`config.mk`:
```
export PLATFORM = ihp-sg13g2
export DESIGN_NAME = lomo_frame_receiver_flat
export DESIGN_NICKNAME = d
export VERILOG_FILES = /design/src/rtl/lomo_frame_receiver_if.sv /design/src/rtl/lomo_frame_receiver.sv /design/src/flat_wrapper.sv
export SDC_FILE = /design/constraint.sdc
export NUM_CORES = 1
export LEC_CHECK = 0
export BUFFER_PORTS_ARGS = -buffer_cell sg13g2_buf_2
export CORE_UTILIZATION = 25
export DETAILED_ROUTE_END_ITERATION = 8
export GPL_ROUTABILITY_DRIVEN = 1
export GPL_TIMING_DRIVEN = 0
export PLACE_DENSITY = 0.48
export SYNTH_ARGS = -nofsm -noshare
export SYNTH_HDL_FRONTEND = slang
export SYNTH_SLANG_ARGS = --single-unit
```
`constraint.sdc`:
```
create_clock -name clk -period 2.4 [get_ports clk]
set_input_delay 0 -clock clk [delete_from_list [all_inputs] [get_ports clk]]
set_output_delay 0 -clock clk [all_outputs]
set_load 0.01 [all_outputs]
```
`src/rtl/lomo_frame_receiver_if.sv`:
```
// Telemetry link bundle: serial lines MK/CLK/DAT in, reassembled word stream out.
// hdr_err is present only when LOMO_HDR_CHECK_EN is defined.
`timescale 1ns/1ps
interface lomo_frame_receiver_if;
  logic        MK;
  logic        CLK;
  logic        DAT;
  logic [15:0] word_data;
  logic        word_valid;
  logic [3:0]  word_idx;
  logic [5:0]  grp_num;
  logic        frame_start;
  logic        locked;
  logic        sync_err;
  logic [7:0]  err_cnt;
`ifdef LOMO_HDR_CHECK_EN
  logic        hdr_err;

  // master drives the serial link and consumes words; slave is the receiver
  modport master (
    output MK, CLK, DAT,
    input  word_data, word_valid, word_idx, grp_num, frame_start,
    input  locked, sync_err, err_cnt, hdr_err
  );
  modport slave (
    input  MK, CLK, DAT,
    output word_data, word_valid, word_idx, grp_num, frame_start,
    output locked, sync_err, err_cnt, hdr_err
  );
`else
  modport master (
    output MK, CLK, DAT,
    input  word_data, word_valid, word_idx, grp_num, frame_start,
    input  locked, sync_err, err_cnt
  );
  modport slave (
    input  MK, CLK, DAT,
    output word_data, word_valid, word_idx, grp_num, frame_start,
    output locked, sync_err, err_cnt
  );
`endif
endinterface

```
`src/rtl/lomo_frame_receiver.sv`:
```
// Oversampling deserializer for the MK/CLK/DAT telemetry link with group/frame tracking.
// Optional header checking is built only when LOMO_HDR_CHECK_EN is defined.
`timescale 1ns/1ps
module lomo_frame_receiver #(
  parameter int SYNC_STAGES  = 3,
  parameter int GROUP_WORDS  = 10,
  parameter int FRAME_GROUPS = 64,
  parameter int TIMEOUT      = 4096
) (
  input  logic                  clk,
  input  logic                  reset,
  lomo_frame_receiver_if.slave  io_bus
);

  localparam int              TO_W      = $clog2(TIMEOUT + 1);
  localparam logic [3:0]      LAST_WORD = 4'(GROUP_WORDS - 1);
  localparam logic [5:0]      LAST_GRP  = 6'(FRAME_GROUPS - 1);
  localparam logic [TO_W-1:0] TO_LAST   = TO_W'(TIMEOUT - 1);

  typedef enum logic {HUNT = 1'b0, LOCK = 1'b1} state_t;

  state_t            r_state;
  state_t            w_state_next;
  logic              w_locked;

  logic [2:0]        w_line_raw;
  logic [2:0]        w_line_sync;
  logic              w_mk;
  logic              w_clk;
  logic              w_dat;
  logic              r_clk_prev;
  logic              w_fall;
  logic              w_edge;

  logic [TO_W-1:0]   r_to_cnt;
  logic              w_timeout;

  logic [15:0]       r_shift;
  logic [15:0]       w_shift_next;
  logic [3:0]        r_bit_cnt;
  logic [3:0]        r_pos_word;
  logic [5:0]        r_pos_grp;
  logic              w_at_start;
  logic              w_acquire;
  logic              w_resync;
  logic              w_word_done;
  logic              w_err_inc;

  logic [15:0]       r_word_data;
  logic              r_word_valid;
  logic [3:0]        r_word_idx;
  logic [5:0]        r_grp_num;
  logic              r_frame_start;
  logic              r_sync_err;
  logic [7:0]        r_err_cnt;

  // Line order inside the synchronizer bank: [2]=MK, [1]=CLK, [0]=DAT
  assign w_line_raw = {io_bus.MK, io_bus.CLK, io_bus.DAT};

  genvar gi;
  generate
    for (gi = 0; gi < 3; gi++) begin : g_sync
      logic [SYNC_STAGES-1:0] r_sync;
      always_ff @(posedge clk or posedge reset) begin
        if (reset) begin
          r_sync <= '0;
        end else begin
          r_sync <= {r_sync[SYNC_STAGES-2:0], w_line_raw[gi]};
        end
      end
      assign w_line_sync[gi] = r_sync[SYNC_STAGES-1];
    end
  endgenerate

  assign w_dat = w_line_sync[0];
  assign w_clk = w_line_sync[1];
  assign w_mk  = w_line_sync[2];

  always_ff @(posedge clk or posedge reset) begin
    if (reset) begin
      r_clk_prev <= 1'b0;
    end else begin
      r_clk_prev <= w_clk;
    end
  end

  assign w_fall = r_clk_prev & ~w_clk;
  assign w_edge = r_clk_prev ^ w_clk;

  // Inactivity counter; only meaningful while locked, saturates at its terminal value
  always_ff @(posedge clk or posedge reset) begin
    if (reset) begin
      r_to_cnt <= '0;
    end else if ((r_state == HUNT) || w_edge) begin
      r_to_cnt <= '0;
    end else if (r_to_cnt != TO_LAST) begin
      r_to_cnt <= r_to_cnt + 1'b1;
    end
  end

  assign w_timeout    = (r_state == LOCK) && !w_edge && (r_to_cnt == TO_LAST);
  assign w_shift_next = {r_shift[14:0], w_dat};
  assign w_at_start   = (r_bit_cnt == 4'd15) && (r_pos_word == 4'd0) && (r_pos_grp == 6'd0);
  assign w_acquire    = (r_state == HUNT) && w_fall && w_mk;
  assign w_resync     = (r_state == LOCK) && w_fall && w_mk && !w_at_start;
  assign w_word_done  = (r_state == LOCK) && w_fall && !w_resync && (r_bit_cnt == 4'd0);

  always_ff @(posedge clk or posedge reset) begin
    if (reset) begin
      r_state <= HUNT;
    end else begin
      r_state <= w_state_next;
    end
  end

  always_comb begin
    w_state_next = r_state;
    case (r_state)
      HUNT:    if (w_acquire) w_state_next = LOCK;
      LOCK:    if (w_timeout) w_state_next = HUNT;
      default: w_state_next = HUNT;
    endcase
  end

  always_comb begin
    w_locked = 1'b0;
    case (r_state)
      LOCK:    w_locked = 1'b1;
      default: w_locked = 1'b0;
    endcase
  end

  // Bit assembly and position tracking; a marker bit always becomes bit 15 of word 0 / group 0
  always_ff @(posedge clk or posedge reset) begin
    if (reset) begin
      r_shift    <= '0;
      r_bit_cnt  <= 4'd15;
      r_pos_word <= '0;
      r_pos_grp  <= '0;
    end else if (r_state == HUNT) begin
      r_pos_word <= '0;
      r_pos_grp  <= '0;
      if (w_acquire) begin
        r_shift   <= w_shift_next;
        r_bit_cnt <= 4'd14;
      end else begin
        r_bit_cnt <= 4'd15;
      end
    end else if (w_timeout) begin
      r_bit_cnt  <= 4'd15;
      r_pos_word <= '0;
      r_pos_grp  <= '0;
    end else if (w_fall) begin
      r_shift <= w_shift_next;
      if (w_resync) begin
        r_bit_cnt  <= 4'd14;
        r_pos_word <= '0;
        r_pos_grp  <= '0;
      end else if (r_bit_cnt == 4'd0) begin
        r_bit_cnt <= 4'd15;
        if (r_pos_word == LAST_WORD) begin
          r_pos_word <= '0;
          r_pos_grp  <= (r_pos_grp == LAST_GRP) ? 6'd0 : r_pos_grp + 6'd1;
        end else begin
          r_pos_word <= r_pos_word + 4'd1;
        end
      end else begin
        r_bit_cnt <= r_bit_cnt - 4'd1;
      end
    end
  end

`ifdef LOMO_HDR_CHECK_EN
  logic [8:0] r_exp_frm;
  logic       r_frm_loaded;
  logic       r_hdr_err;
  logic       w_hdr_word;
  logic       w_hdr_mismatch;
  logic       w_grp_wrap;

  assign w_hdr_word     = w_word_done && (r_pos_word == 4'd0);
  assign w_grp_wrap     = w_word_done && (r_pos_word == LAST_WORD) && (r_pos_grp == LAST_GRP);
  // Header layout {frm[8:0], grp[5:0], half}; the first header after lock only seeds r_exp_frm
  assign w_hdr_mismatch = w_hdr_word && r_frm_loaded &&
                          ((w_shift_next[6:1]  != r_pos_grp)    ||
                           (w_shift_next[0]    != r_pos_grp[0]) ||
                           (w_shift_next[15:7] != r_exp_frm));

  always_ff @(posedge clk or posedge reset) begin
    if (reset) begin
      r_exp_frm    <= '0;
      r_frm_loaded <= 1'b0;
      r_hdr_err    <= 1'b0;
    end else begin
      r_hdr_err <= w_hdr_mismatch;
      if (r_state == HUNT) begin
        r_frm_loaded <= 1'b0;
      end else if (w_hdr_word && (!r_frm_loaded || w_hdr_mismatch)) begin
        r_exp_frm    <= w_shift_next[15:7];
        r_frm_loaded <= 1'b1;
      end else if (w_grp_wrap) begin
        r_exp_frm <= r_exp_frm + 9'd1;
      end
    end
  end

  assign w_err_inc      = w_resync | w_hdr_mismatch;
  assign io_bus.hdr_err = r_hdr_err;
`else
  assign w_err_inc = w_resync;
`endif

  always_ff @(posedge clk or posedge reset) begin
    if (reset) begin
      r_word_data   <= '0;
      r_word_valid  <= 1'b0;
      r_word_idx    <= '0;
      r_grp_num     <= '0;
      r_frame_start <= 1'b0;
      r_sync_err    <= 1'b0;
      r_err_cnt     <= '0;
    end else begin
      r_word_valid  <= w_word_done;
      r_frame_start <= w_word_done && (r_pos_word == 4'd0) && (r_pos_grp == 6'd0);
      r_sync_err    <= w_resync;
      if (w_word_done) begin
        r_word_data <= w_shift_next;
        r_word_idx  <= r_pos_word;
        r_grp_num   <= r_pos_grp;
      end
      // Simultaneous error sources still count once
      if (w_err_inc && (r_err_cnt != 8'hFF)) begin
        r_err_cnt <= r_err_cnt + 8'd1;
      end
    end
  end

  assign io_bus.word_data   = r_word_data;
  assign io_bus.word_valid  = r_word_valid;
  assign io_bus.word_idx    = r_word_idx;
  assign io_bus.grp_num     = r_grp_num;
  assign io_bus.frame_start = r_frame_start;
  assign io_bus.locked      = w_locked;
  assign io_bus.sync_err    = r_sync_err;
  assign io_bus.err_cnt     = r_err_cnt;

endmodule
```
`src/flat_wrapper.sv`:
```
// flat-port wrapper written by rule: the top's interface ports become plain ports
module lomo_frame_receiver_flat 
#(
  parameter int SYNC_STAGES  = 3,
  parameter int GROUP_WORDS  = 10,
  parameter int FRAME_GROUPS = 64,
  parameter int TIMEOUT      = 4096
)
  (clk, reset, io_bus_MK, io_bus_CLK, io_bus_DAT, io_bus_word_data, io_bus_word_valid, io_bus_word_idx, io_bus_grp_num, io_bus_frame_start, io_bus_locked, io_bus_sync_err, io_bus_err_cnt);
  lomo_frame_receiver_if io_bus_i ();
  input  logic clk;
  input  logic reset;
  input wire logic [$bits(io_bus_i.MK)-1:0] io_bus_MK;
  input wire logic [$bits(io_bus_i.CLK)-1:0] io_bus_CLK;
  input wire logic [$bits(io_bus_i.DAT)-1:0] io_bus_DAT;
  output wire logic [$bits(io_bus_i.word_data)-1:0] io_bus_word_data;
  output wire logic [$bits(io_bus_i.word_valid)-1:0] io_bus_word_valid;
  output wire logic [$bits(io_bus_i.word_idx)-1:0] io_bus_word_idx;
  output wire logic [$bits(io_bus_i.grp_num)-1:0] io_bus_grp_num;
  output wire logic [$bits(io_bus_i.frame_start)-1:0] io_bus_frame_start;
  output wire logic [$bits(io_bus_i.locked)-1:0] io_bus_locked;
  output wire logic [$bits(io_bus_i.sync_err)-1:0] io_bus_sync_err;
  output wire logic [$bits(io_bus_i.err_cnt)-1:0] io_bus_err_cnt;
  assign io_bus_i.MK = io_bus_MK;
  assign io_bus_i.CLK = io_bus_CLK;
  assign io_bus_i.DAT = io_bus_DAT;
  assign io_bus_word_data = io_bus_i.word_data;
  assign io_bus_word_valid = io_bus_i.word_valid;
  assign io_bus_word_idx = io_bus_i.word_idx;
  assign io_bus_grp_num = io_bus_i.grp_num;
  assign io_bus_frame_start = io_bus_i.frame_start;
  assign io_bus_locked = io_bus_i.locked;
  assign io_bus_sync_err = io_bus_i.sync_err;
  assign io_bus_err_cnt = io_bus_i.err_cnt;
  lomo_frame_receiver #(.SYNC_STAGES(SYNC_STAGES), .GROUP_WORDS(GROUP_WORDS), .FRAME_GROUPS(FRAME_GROUPS), .TIMEOUT(TIMEOUT)) u_core (.clk(clk), .reset(reset), .io_bus(io_bus_i));
endmodule
```
Word level (Yosys, flattened, before mapping)
Index checks and enable logic that the tools add are counted.
- $add $sub $neg: 5
- eq/ne operators: 11
- muxes and demuxes: 29
- reductions and logical operators: 26
- bitwise gates (word level): 4
- operators by type and width (cell ; number):
    two-way mux 15 bit ; 4
    two-way mux 4 bit ; 11
    two-way mux 6 bit ; 7
    two-way mux 13 bit ; 2
    logical AND 1 bit ; 14
    adder 13 x 1 -> 13 bit (second input constant) ; 1
    == test 13 x 12 -> 1 bit (second input constant) ; 1
    != test 13 x 12 -> 1 bit (second input constant) ; 1
    adder 8 x 1 -> 8 bit (second input constant) ; 1
    == test 4 bit (second input constant) ; 2
    zero test 4 bit ; 2
    != test 4 bit (second input constant) ; 2
    != test 8 bit (second input constant) ; 1
    adder 6 x 1 -> 6 bit (second input constant) ; 1
    == test 6 bit (second input constant) ; 1
    zero test 6 bit ; 1
    AND reduction 3 bit ; 2
    adder 4 x 1 -> 4 bit (second input constant) ; 1
    two-way mux 1 bit ; 4
    != test 2 bit (second input constant) ; 2
    nonzero test 2 bit ; 2
    subtractor 4 x 1 -> 4 bit (second input constant) ; 1
    zero test 1 bit ; 3
    != test 3 bit (second input constant) ; 1
    6 further kinds ; 7
- input bits: 5
- logic and storage cells: 92
- output and inout port bits: 38
- flip-flop bits (word level): 90

Logic depth before layout (Yosys ltp)
Gate-level depths: netlist (run 1).
- word-level depth: 10
- depth in mapped cells: 7
- mapped depth without buffers: 6

Worst setup path before layout (run 1)
No wires, ideal clock.
- path type: register to register
- start point: register u_core.r_pos_word[1]
- end point: register u_core.r_word_data[10], in the netlist u_core.io_bus.word_data[10]
- cell stages (with the launch flop): 8
- setup slack: 1115 ps
- arrival: 1167 ps
- cells stage by stage: dfrbpq_1 > or4_1 > nor4_2 > a21o_1 > nand4_1 > buf_4 > buf_8 > mux2_1
- word-level cells in the longest chain between the ends: 8
- ends and longest elaborated chain (item ; line ; text):
    start: declaration ; lomo_frame_receiver.sv:41 ; logic [3:0] r_pos_word;
    start signal: assignment ; lomo_frame_receiver.sv:165 ; r_pos_word <= r_pos_word + 4'd1;
    zero test 4 bit ; lomo_frame_receiver.sv:103 ; assign w_at_start = (r_bit_cnt == 4'd15) && (r_pos_word == 4'd0) && (r_pos_grp == 6'd0);
    logical AND 1 bit (2 in a row) ; lomo_frame_receiver.sv:103 ;
    zero test 1 bit ; lomo_frame_receiver.sv:105 ; assign w_resync = (r_state == LOCK) && w_fall && w_mk && !w_at_start;
    logical AND 1 bit ; lomo_frame_receiver.sv:105 ;
    zero test 1 bit ; lomo_frame_receiver.sv:106 ; assign w_word_done = (r_state == LOCK) && w_fall && !w_resync && (r_bit_cnt == 4'd0);
    logical AND 1 bit (2 in a row) ; lomo_frame_receiver.sv:106 ;
    end signal: assignment ; lomo_frame_receiver.sv:227 ; r_word_data <= w_shift_next;
    end: declaration ; lomo_frame_receiver.sv:49 ; logic [15:0] r_word_data;
Every way passes these cells.
A chain may end at the register's enable or synchronous reset.

Worst setup path after layout (run 1)
- start point: register u_core.r_pos_word[1]
- end point: register u_core.r_word_data[0], in the netlist u_core.io_bus.word_data[0]
The elaborated chain is that of the path after synthesis.

==> results.py, run 1 <==
metrics = {
    "run_status": {
        "status": "finished, violations left",
        "violations": "max-fanout violations",
    },
    "power_and_ir_drop": {
        "peakVddDrop_uv": 2910,
        "seqPwrFrac": 0.580,
        "switching_share": 0.163,
        "power_density_mw_per_mm2": 483,
        "p_comb_frac": 0.054,
        "p_total_mw": 4.01,
        "p_sw_mw": 0.654,
        "p_int_mw": 3.36,
        "cellLeakagePower_nw": 1210,
        "clockPowerShare": 0.366,
    },
    "global_route": {
        "grt_pass1_vias": 2634,
        "antenna_found_initial": 0,
        "grt_pass1_wl_um": 17700,
        "track_usage": 0.0391,
        "grt_max_degree": 17,
        "overflow": 0,
    },
    "clocking": {
        "htree_levels": 4,
        "clkSlewWorstSetupHoldPaths_ps": 30,
        "cts_max_path_buffers": 2,
        "cts_tree": "built",
        "clock_latency_ps": 300,
        "cts_setup_buffers": 0,
        "cts.sinks": 90,
        "root_buffer": "buf_8",
        "cts-buffers-inserted": 17,
    },
    "finish": {
        "layout.cells.most_common": "dfrbpq_1",
        "final_nets": 400,
        "fill_cells": 1745,
        "area_growth_pct": 20.3,
        "final_area_mm2": 0.00831,
        "final_cell_mix": "dfrbpq_1 (90), mux2_1 (43), buf_2 (43)",
        "antenna_cells": 0,
        "drive_above_1_share": 0.160,
    },
    "logic_synthesis": {
        "synth_comb_area_leader": "simple AND/OR/NAND/NOR gates",
        "ys_warn_count": 1,
        "synth_area_mm2": 0.00691,
        "synth_cells": 305,
        "syn_nets": 310,
        "synthXorXnorAreaFrac": 0.0294,
        "synth_compound_area_frac": 0.0410,
        "syn_area_per_cell_um2": 22.7,
        "synth_simple_gate_area_frac": 0.155,
        "yosysSeqAreaShare": 0.638,
        "ys_ff_latch": 90,
        "muxShareOfSynthArea": 0.113,
        "ys_types": 26,
    },
    "floorplanning": {
        "rows": 43,
        "die_w_um": 201,
        "initial_core_util": 0.257,
        "nWellTaps": 0,
        "die_area_mm2": 0.0405,
        "die_h_um": 201,
        "ios": 43,
        "core_area_mm2": 0.0269,
    },
    "timing": {
        "fin_ws_ps": 451,
        "relSlewSlack": 0.811,
        "fmax_mhz": 513,
        "finalHoldViolCount": 0,
        "drv_fanout": 1,
        "finalCritPeriodShare": 0.812,
        "fin_crit_ps": 1950,
        "worst-slew-pin-transition_ps": 473,
        "slew_viol_final": 0,
        "skew_ps": 3.55,
        "rsz0062_at_grt": "no",
        "finalSetupViolations": 0,
    },
    "route": {
        "wl_per_cell_um": 27.6,
        "ant_nets": 0,
        "drtPass1Iterations": 4,
        "via_count": 2457,
        "wirelength_um": 11000,
        "first_iter_violations": 102,
        "vias_per_cell": 6.16,
        "drc": 0,
    },
    "worst_setup_path": {
        "path_class": "reg -> reg",
        "worstSetupEndpointType": "flop",
        "crit_fanout": 8,
        "arrival_ps": 2130,
        "cp-start-kind": "flop",
        "required_ps": 2580,
    },
    "flow_run": {
        "cap_viol_max_count": 0,
    },
    "placement": {
        "placed_cell_area_mm2": 0.00748,
        "gp_congestion": 0.482,
        "portBuffers": 42,
        "dpl.hpwl_um": 8110,
        "place_ws_ps": 430,
    },
    "hold_path": {
        "hold_class": "in -> reg",
    },
}
## through the flow
stage | util | setup TNS, ps | cells | hold slack, ps
global placement | 0.271 | -3750 | 347 | 92.0
detailed placement | 0.278 | 0 | 373 | 93.1
global route | 0.309 | 0 | 399 | 156
floorplan | - | 0 | 305 | 32.2
finish | 0.309 | 0 | 399 | 170
CTS | 0.309 | 0 | 399 | 161
## synth_stat cells
master	count	area [µm²]
a21o_1	3	38.1
a21oi_1	14	127
and2_1	6	54.4
and3_1	7	88.9
and4_1	6	87.1
buf_1	6	43.5
buf_2	1	9.07
buf_4	1	14.5
buf_8	2	47.2
dfrbpq_1	90	4410
inv_1	9	49.0
mux2_1	43	780
nand2_1	8	58.1
nand2b_1	7	63.5
nand3_1	18	163
nand4_1	12	131
nor2_1	20	145
nor2b_1	7	63.5
nor3_1	6	54.4
nor4_1	3	32.7
nor4_2	1	21.8
o21ai_1	13	118
or3_1	5	63.5
or4_1	3	43.5
xnor2_1	11	160
xor2_1	3	43.5
## worst paths after layout
check                           slack, ps                                     end                            startpoint  cells after the start
worst min register to register        190    u_core.g_sync[1].r_sync[2]$_DFF_PP0_  u_core.g_sync[1].r_sync[1]$_DFF_PP0_                      0
min in group asynchronous             200         u_core.r_pos_grp[3]$_DFFE_PP0P_                                 reset                      4
worst max register to register        450  u_core.io_bus.word_data[0]$_DFFE_PP0P_      u_core.r_pos_word[1]$_DFFE_PP0P_                      9
worst min-delay path                  170    u_core.g_sync[0].r_sync[0]$_DFF_PP0_                            io_bus_DAT                      2
max in group asynchronous            1720    u_core.io_bus.err_cnt[2]$_DFFE_PP0P_                                 reset                      6
worst max-delay path                  450  u_core.io_bus.word_data[0]$_DFFE_PP0P_      u_core.r_pos_word[1]$_DFFE_PP0P_                      9
## per-layer routing
layer / vias up / global-route usage / routed length (µm)
Metal5: - / 0 / 0
Metal4: 0 / 0.000221 / 21
Metal3: 4 / 0.0662 / 5270
Metal2: 1108 / 0.0925 / 5730
Metal1: 1345 / - / -
## worst max-delay path, cell delays in order, from the launching register on
cell and delay (ps):
dfrbpq_1 230, or4_1 230, nor4_2 190, a21o_1 180
nand4_1 160, buf_4 130, buf_1 210, buf_8 140
buf_1 180, mux2_1 180
## cell families after synthesis
family | Yosys count
and+or+nand+nor | 109
DFF | 90
buffers and inverters | 19
AOI/OAI and AO/OA | 30
xor gates and xnor gates | 14
muxes | 43
## what timing repair did
action / 4_1_cts / 5_1_grt
endpoints found under the hold margin: 3 / 0
gates resized for setup: 0 / 0
hold buffers: 3 / 0
## cell type report
class                      count  area [µm²]  share of cell area
inverter                       9        49.0             0.00590
buffer                        10         114              0.0138
clock inverter                 6        32.7             0.00393
multi-input combinational    196        2340               0.281
timing repair buffer          71         619              0.0745
sequential                    90        4410               0.531
clock buffer                  17         749              0.0902
## power groups by stage
stage               sequential, mW  combinational, mW  clock [mW]
finish                        2.33              0.216        1.47
global route                  2.35              0.245        1.56
CTS                           2.33              0.220        1.50
detailed placement            2.35              0.216           0
global placement              2.36              0.202           0
floorplan                     2.33              0.142           0
## state kept, by name (all words and copies together) (netlist names)
signal,cells
u_core.io_bus.word_data,16
u_core.r_shift,15
u_core.r_to_cnt,13
u_core.g_sync.r_sync,9
u_core.io_bus.err_cnt,8
u_core.io_bus.grp_num,6
u_core.r_pos_grp,6
u_core.io_bus.word_idx,4
u_core.r_bit_cnt,4
u_core.r_pos_word,4
u_core.io_bus.frame_start,1
u_core.io_bus.sync_err,1
u_core.io_bus.word_valid,1
u_core.r_clk_prev,1
u_core.r_state,1
Power figures use the tool's default switching activity.
==> run 2: changes to the inputs <==
--- a/config.mk
+++ b/config.mk
@@ -5,12 +5,13 @@
 export SDC_FILE = /design/constraint.sdc
 export NUM_CORES = 1
 export LEC_CHECK = 0
+export ABC_AREA = 1
 export BUFFER_PORTS_ARGS = -buffer_cell sg13g2_buf_2
 export CORE_UTILIZATION = 25
 export DETAILED_ROUTE_END_ITERATION = 8
 export GPL_ROUTABILITY_DRIVEN = 1
 export GPL_TIMING_DRIVEN = 0
-export PLACE_DENSITY = 0.48
+export PLACE_DENSITY = 0.5
 export SYNTH_ARGS = -nofsm -noshare
 export SYNTH_HDL_FRONTEND = slang
 export SYNTH_SLANG_ARGS = --single-unit
==> constraint.sdc (replaced) <==
create_clock -name clk -period 1.6 [get_ports clk]
set_input_delay 0 -clock clk [delete_from_list [all_inputs] [get_ports clk]]
set_output_delay 0 -clock clk [all_outputs]
set_load 0.01 [all_outputs]
==> run 2 against run 1 <==
  * The flow still finishes with violations (max-fanout violations)
  * Non-clock buffer count is 21 higher
  * Clock power is 49% higher
  * Synthesized cell count is 30% higher
  * Utilization is 0.90 points higher
  * Die area is 0.89% higher
  * First-iteration DRC count is 21% lower
  * Global-route usage is 0.18 points higher
  * Total power is 59% higher
  * Routed wire length is 11% higher
  * Clock skew is 4.6 ps higher
  * Sequential share of layout area is 1.7 points lower
  * Critical endpoint is now u_core.r_to_cnt[9]$_DFFE_PP0P_
  * Highest routed layer unchanged
==> results.py, run 2 <==
metrics = {
    "run_status": {
        "status": "finished, violations left",
        "violations": "max-fanout violations",
    },
    "worst_setup_path": {
        "crit_path_cell_trace": "nand2_2 > nor2b_2 > nand3_1 > buf_1 > buf_1 > buf_1 > buf_1 > buf_1 > buf_1 > buf_1 > nor3_2 > nand2_2 > nor2_2 > a21oi_1 > a21oi_1",
        "worstSetupEndpointType": "flop",
        "arrival_ps": 1660,
        "cpMostUsedCell": "buf_1",
        "path_depth": 15,
        "crit_fanout": 4,
        "r2r_slack_ps": 110,
        "required_ps": 1770,
        "cp_slowest_cell": "dfrbpq_2",
        "critPathLaunch": "u_core.r_to_cnt[0]$_DFFE_PP0P_",
        "path_class": "reg -> reg",
        "path_buf_inv": 7,
        "ff2ff_path_depth": 15,
        "crit_family": "simple AND/OR/NAND/NOR gates",
        "crit_path_max_incr_delay_ps": 210,
        "rr_startpoint": "u_core.r_to_cnt[0]$_DFFE_PP0P_",
        "reg2reg_to": "u_core.r_to_cnt[9]$_DFFE_PP0P_",
        "endpoint": "u_core.r_to_cnt[9]$_DFFE_PP0P_",
        "cp-start-kind": "flop",
    },
    "placement": {
        "gp_congestion": 0.469,
        "dpl.hpwl_um": 9110,
        "portBuffers": 42,
    },
    "route": {
        "drc": 0,
        "first_iter_violations": 81,
        "ant_nets": 0,
        "via_count": 2829,
        "drtPass1Iterations": 6,
        "vias_per_cell": 5.57,
        "wirelength_um": 12200,
        "wl_per_cell_um": 24.0,
    },
    "timing": {
        "finalSetupTns_ps": 0,
        "worst-slew-pin-transition_ps": 254,
        "finalHoldViolCount": 0,
        "finalSetupViolations": 0,
        "relSlewSlack": 0.899,
        "drv_fanout": 1,
        "rsz0062_at_grt": "no",
        "skew_ps": 8.19,
        "slew_viol_final": 0,
        "fin_crit_ps": 1490,
        "fmax_mhz": 670,
        "hold_ws_ps": 165,
        "finalCritPeriodShare": 0.934,
    },
    "finish": {
        "fill_cells": 1787,
        "layout.cells.most_common": "dfrbpq_1",
        "final_nets": 509,
        "final_cell_mix": "dfrbpq_1 (87), nand2_1 (79), inv_1 (50)",
        "area_growth_pct": 23.2,
        "largest_reg_flops": 16,
        "antenna_cells": 0,
        "drive_above_1_share": 0.197,
        "utilization": 0.318,
    },
    "clocking": {
        "htree_levels": 4,
        "cts_max_path_buffers": 2,
        "cts.sinks": 90,
        "clock_latency_ps": 300,
        "cts_tree": "built",
        "clkSlewWorstSetupHoldPaths_ps": 30,
        "root_buffer": "buf_8",
        "cts-buffers-inserted": 17,
    },
    "power_and_ir_drop": {
        "p_total_mw": 6.36,
        "cellLeakagePower_nw": 1200,
        "peakVddDrop_uv": 4670,
        "power_density_mw_per_mm2": 740,
    },
    "logic_synthesis": {
        "synth_area_mm2": 0.00698,
        "synthFlopType": "dfrbpq_1",
        "synth_common_cells": "dfrbpq_1 (90), nand2_1 (82), inv_1 (46), o21ai_1 (46), nor2_1 (31)",
        "ys_warn_count": 1,
        "yosysSeqAreaShare": 0.631,
        "syn_nets": 400,
        "synth.area.top_cells": "dfrbpq_1 (63%), nand2_1 (8.5%), o21ai_1 (6.0%), inv_1 (3.6%), nor2_1 (3.2%)",
        "synth_cells": 395,
        "synth_top_area_cell": "dfrbpq_1",
        "synth_most_common_cell": "dfrbpq_1",
        "ys_types": 29,
        "ys_ff_latch": 90,
        "synth_top_area_share": 0.631,
        "syn_area_per_cell_um2": 17.7,
    },
    "global_route": {
        "antenna_found_initial": 0,
        "grt_pass1_wl_um": 19200,
        "grt_pass1_vias": 3029,
        "overflow": 0,
        "grt_max_degree": 17,
        "track_usage": 0.0410,
    },
    "hold_path": {
        "hold_class": "in -> reg",
    },
    "floorplanning": {
        "die_h_um": 202,
        "rows": 43,
        "die_w_um": 202,
        "initial_core_util": 0.258,
        "die_area_mm2": 0.0409,
        "core_area_mm2": 0.0271,
        "nWellTaps": 0,
        "ios": 43,
    },
    "flow_run": {
        "cap_viol_max_count": 0,
    },
}
==> run 2: cell types whose count changed in the layout (fill, tap and decap cells not counted), sizes merged, moves of 4 or more <==
| cell | previous run | this run |
|---|---|---|
| and4 | 6 | 0 |
| and3 | 7 | 1 |
| and2 | 6 | 1 |
| mux2 | 43 | 5 |
| nor2 | 20 | 32 |
| buf | 95 | 116 |
| nand2b | 7 | 3 |
| inv | 15 | 56 |
| nor3 | 6 | 11 |
| nand4 | 12 | 1 |
| nand2 | 8 | 88 |
| o21ai | 13 | 46 |
| or3 | 5 | 0 |
==> run 2: worst register-to-register path: stages (launching register included) <==
cell	delay (ps)
dfrbpq_2	210
nand2_2	70
nor2b_2	70
nand3_1	120
buf_1	100
buf_1	60
buf_1	70
buf_1	60
buf_1	60
buf_1	60
buf_1	100
nor3_2	110
nand2_2	80
nor2_2	70
a21oi_1	70
a21oi_1	70
==> run 2: per-layer routing <==
metal	vias up	share of wire	global-route usage	wire (µm)
Metal1	1564	-	-	-
Metal2	1246	0.55	0.101	6700
Metal3	19	0.44	0.0669	5410
Metal4	0	0.0067	0	82
Metal5	-	0	0	0
==> run 2: where the power goes <==
| part | switching (mW) | internal (mW) |
|---|---|---|
| Combinational | 0.348 | 0.265 |
| Sequential | 0.138 | 3.42 |
| Clock | 0.686 | 1.51 |
| Total | 1.17 | 5.19 |
==> run 2: final cells by class <==
type | instances | area (µm²) | share of cell area
buffer | 12 | 114 | 0.0133
inverter | 50 | 290 | 0.0337
multi-input combinational | 243 | 2220 | 0.258
sequential | 90 | 4410 | 0.513
clock buffer | 17 | 749 | 0.0871
timing repair buffer | 90 | 780 | 0.0907
clock inverter | 6 | 32.7 | 0.00380
==> run 2: metrics by stage <==
| stage | setup WS (ps) | cell area (µm²) | cells |
|---|---|---|---|
| after global placement | -24.5 | 7370 | 437 |
| after detailed placement | -343 | 7560 | 463 |
| after CTS | 2.59 | 8500 | 502 |
| after floorplan | 285 | 6990 | 395 |
| after global routing | 3.13 | 8600 | 508 |
| final | 106 | 8600 | 508 |
==> run 2: worst min path at each step <==
stage | start | endpoint | cells after the start
finish | io_bus_DAT | u_core.g_sync[0].r_sync[0]$_DFF_PP0_ | 2
global route | io_bus_DAT | u_core.g_sync[0].r_sync[0]$_DFF_PP0_ | 2
CTS | io_bus_DAT | u_core.g_sync[0].r_sync[0]$_DFF_PP0_ | 2
detailed placement | io_bus_DAT | u_core.g_sync[0].r_sync[0]$_DFF_PP0_ | 1
global placement | io_bus_DAT | u_core.g_sync[0].r_sync[0]$_DFF_PP0_ | 1
floorplan | io_bus_DAT | u_core.g_sync[0].r_sync[0]$_DFF_PP0_ | 0
==> run 2: cells by family after synthesis <==
family	count (synthesis)	synth area share
AOI/OAI and AO/OA	62	0.0824
xor gates and xnor gates	13	0.0270
buffers and inverters	62	0.0574
DFF	90	0.631
muxes	5	0.0130
and+or+nand+nor	163	0.189
==> run 2: timing repair <==
action                     in CTS  in global routing
pin swaps                       3                  4
resized for setup               6                 16
setup buffers                  13                  6
hold buffers                    3                  0
hold endpoints to repair        3                  0
setup endpoints to repair      21                 25
==> run 3: changes to the inputs <==
--- a/config.mk
+++ b/config.mk
@@ -7,7 +7,9 @@
 export LEC_CHECK = 0
 export ABC_AREA = 1
 export BUFFER_PORTS_ARGS = -buffer_cell sg13g2_buf_2
+export CORE_ASPECT_RATIO = 0.8
 export CORE_UTILIZATION = 25
+export CTS_BUF_LIST = sg13g2_buf_8
 export DETAILED_ROUTE_END_ITERATION = 8
 export GPL_ROUTABILITY_DRIVEN = 1
 export GPL_TIMING_DRIVEN = 0
==> run 3 against run 2 <==
  * The flow still finishes with violations (max-fanout violations)
  * Largest cell class unchanged
  * Flip-flop and latch count unchanged
  * Clock-buffer cell count unchanged
  * Routed wire length up 2.8%
  * Critical endpoint is now u_core.r_pos_grp[2]$_DFFE_PP0P_
==> results.py, run 3 (synthesis results as in run 2) <==
metrics = {
    "run_status": {
        "status": "finished, violations left",
        "violations": "max-fanout violations",
    },
    "timing": {
        "finalHoldViolCount": 0,
        "relSlewSlack": 0.900,
        "rsz0062_at_grt": "yes",
        "finalSetupViolations": 0,
        "skew_ps": 5.51,
        "slew_viol_final": 0,
        "fmax_mhz": 667,
        "fin_crit_ps": 1500,
        "drv_fanout": 1,
        "finalCritPeriodShare": 0.937,
        "hold_ws_ps": 117,
        "worst-slew-pin-transition_ps": 252,
        "finalSetupTns_ps": 0,
        "fin_ws_ps": 101,
    },
    "finish": {
        "fill_cells": 1837,
        "area_growth_pct": 19.0,
        "antenna_cells": 0,
        "multi_input_area_mm2": 0.00220,
        "largest_reg_flops": 16,
        "final-seq-area_mm2": 0.00441,
        "final_nets": 511,
        "final_cell_mix": "dfrbpq_1 (87), nand2_1 (78), inv_1 (50)",
        "drive_above_1_share": 0.188,
        "instances_no_fill": 510,
        "final_area_mm2": 0.00831,
        "layout.cells.most_common": "dfrbpq_1",
    },
    "flow_run": {
        "cap_viol_max_count": 0,
    },
    "floorplanning": {
        "initial_core_util": 0.254,
        "die_w_um": 222,
        "die_h_um": 184,
        "die_area_mm2": 0.0409,
        "ios": 43,
        "core_area_mm2": 0.0275,
        "nWellTaps": 0,
        "rows": 39,
    },
    "power_and_ir_drop": {
        "p_comb_frac": 0.115,
        "clockPowerShare": 0.244,
        "seqPwrFrac": 0.641,
        "peakVddDrop_uv": 7630,
        "cellLeakagePower_nw": 1230,
        "switching_share": 0.192,
        "power_density_mw_per_mm2": 668,
        "p_int_mw": 4.48,
        "p_sw_mw": 1.07,
    },
    "global_route": {
        "antenna_found_initial": 0,
        "grt_max_degree": 17,
        "track_usage": 0.0421,
        "grt_pass1_vias": 3014,
        "grt_pass1_wl_um": 19400,
        "overflow": 0,
    },
    "worst_setup_path": {
        "arrival_ps": 1610,
        "crit_fanout": 8,
        "worstSetupEndpointType": "flop",
        "required_ps": 1720,
        "cp-start-kind": "flop",
        "path_class": "reg -> reg",
    },
    "placement": {
        "gp_congestion": 0.457,
        "portBuffers": 42,
        "dpl.hpwl_um": 9160,
        "place_ws_ps": -321,
        "placed_cell_area_mm2": 0.00755,
        "dp.cells": 462,
    },
    "clocking": {
        "clkSlewWorstSetupHoldPaths_ps": 30,
        "cts_tree": "built",
        "root_buffer": "buf_8",
        "cts_max_path_buffers": 2,
        "cts-buffers-inserted": 17,
        "clock_latency_ps": 230,
        "cts.sinks": 90,
        "htree_levels": 4,
    },
    "route": {
        "first_iter_violations": 87,
        "wirelength_um": 12500,
        "via_count": 2947,
        "drc": 0,
        "drtPass1Iterations": 4,
        "vias_per_cell": 5.78,
        "wl_per_cell_um": 24.6,
        "ant_nets": 0,
    },
    "hold_path": {
        "hold_class": "in -> async",
    },
}
[run 3: changes by cell type in the layout (fill, tap and decap cells not counted)]
cell / previous run / this run
nor3_1: 5 / 7
nor2_1: 27 / 29
buf_2: 49 / 46
nand2_2: 9 / 10
buf_8: 2 / 20
buf_1: 46 / 49
buf_4: 3 / 2
nor3_2: 6 / 4
buf_16: 16 / 1
nor2_2: 5 / 3
nand2_1: 79 / 78
[run 3: routing by layer]
layer / share of wire / track usage / routed length (µm)
Metal3: 0.47 / 0.0727 / 5850
Metal2: 0.52 / 0.0980 / 6460
Metal5: 0.0018 / 0 / 22
Metal4: 0.017 / 0 / 210
[run 3: per-stage QoR]
| stage | util | total power, mW |
|---|---|---|
| CTS | 0.298 | 5.55 |
| global placement | 0.268 | 4.14 |
| floorplan | - | 3.97 |
| detailed placement | 0.275 | 4.17 |
| finish | 0.303 | 5.55 |
| global route | 0.303 | 5.77 |
[run 3: worst paths after layout]
check | startpoint | endpoint | slack [ps] | cells past startpoint
hold / removal | reset | u_core.r_pos_grp[1]$_DFFE_PP0P_ | 120 | 3
min in group clk | u_core.g_sync[2].r_sync[1]$_DFF_PP0_ | u_core.g_sync[2].r_sync[2]$_DFF_PP0_ | 190 | 0
hold reg to reg | u_core.g_sync[2].r_sync[1]$_DFF_PP0_ | u_core.g_sync[2].r_sync[2]$_DFF_PP0_ | 190 | 0
setup / recovery | u_core.r_to_cnt[5]$_DFFE_PP0P_ | u_core.r_pos_grp[2]$_DFFE_PP0P_ | 100 | 15
max in group asynchronous | reset | u_core.io_bus.word_data[13]$_DFFE_PP0P_ | 610 | 6
setup reg to reg | u_core.r_to_cnt[5]$_DFFE_PP0P_ | u_core.r_pos_grp[2]$_DFFE_PP0P_ | 100 | 15
[run 3: power groups by stage]
stage               sequential [mW]  clock (mW)  combinational, mW
floorplan                      3.56           0              0.410
global placement               3.58           0              0.560
detailed placement             3.58           0              0.584
CTS                            3.56        1.40              0.602
global route                   3.58        1.47              0.718
finish                         3.56        1.35              0.638
[run 3: critical path: stages, from the launching register on]
cell	delay, ps
dfrbpq_1	210
nand2_1	70
nor2_1	120
nand2_2	90
nor3_2	100
buf_1	90
nand3_1	80
buf_4	110
buf_16	80
nand2_2	40
nand2_2	50
nand2_2	60
buf_8	90
nand2_2	110
nand2_1	60
nand2_1	50
[run 3: layout make-up]
class                   count  share of cell area
plain buffers              11              0.0129
clock buffers              17              0.0483
clock inverters             6             0.00393
inverters                  50              0.0349
multi-input cells         243               0.265
flip-flops and latches     90               0.531
repair buffers             93               0.104
[run 3: repair_timing]
item                       4_1_cts  5_1_grt
hold endpoints to repair         3        0
resized for setup                9       15
setup endpoints to repair       21       24
setup buffers                   16       11
hold buffers                     3        0
pin swaps                        5        4
cloned                           0        0
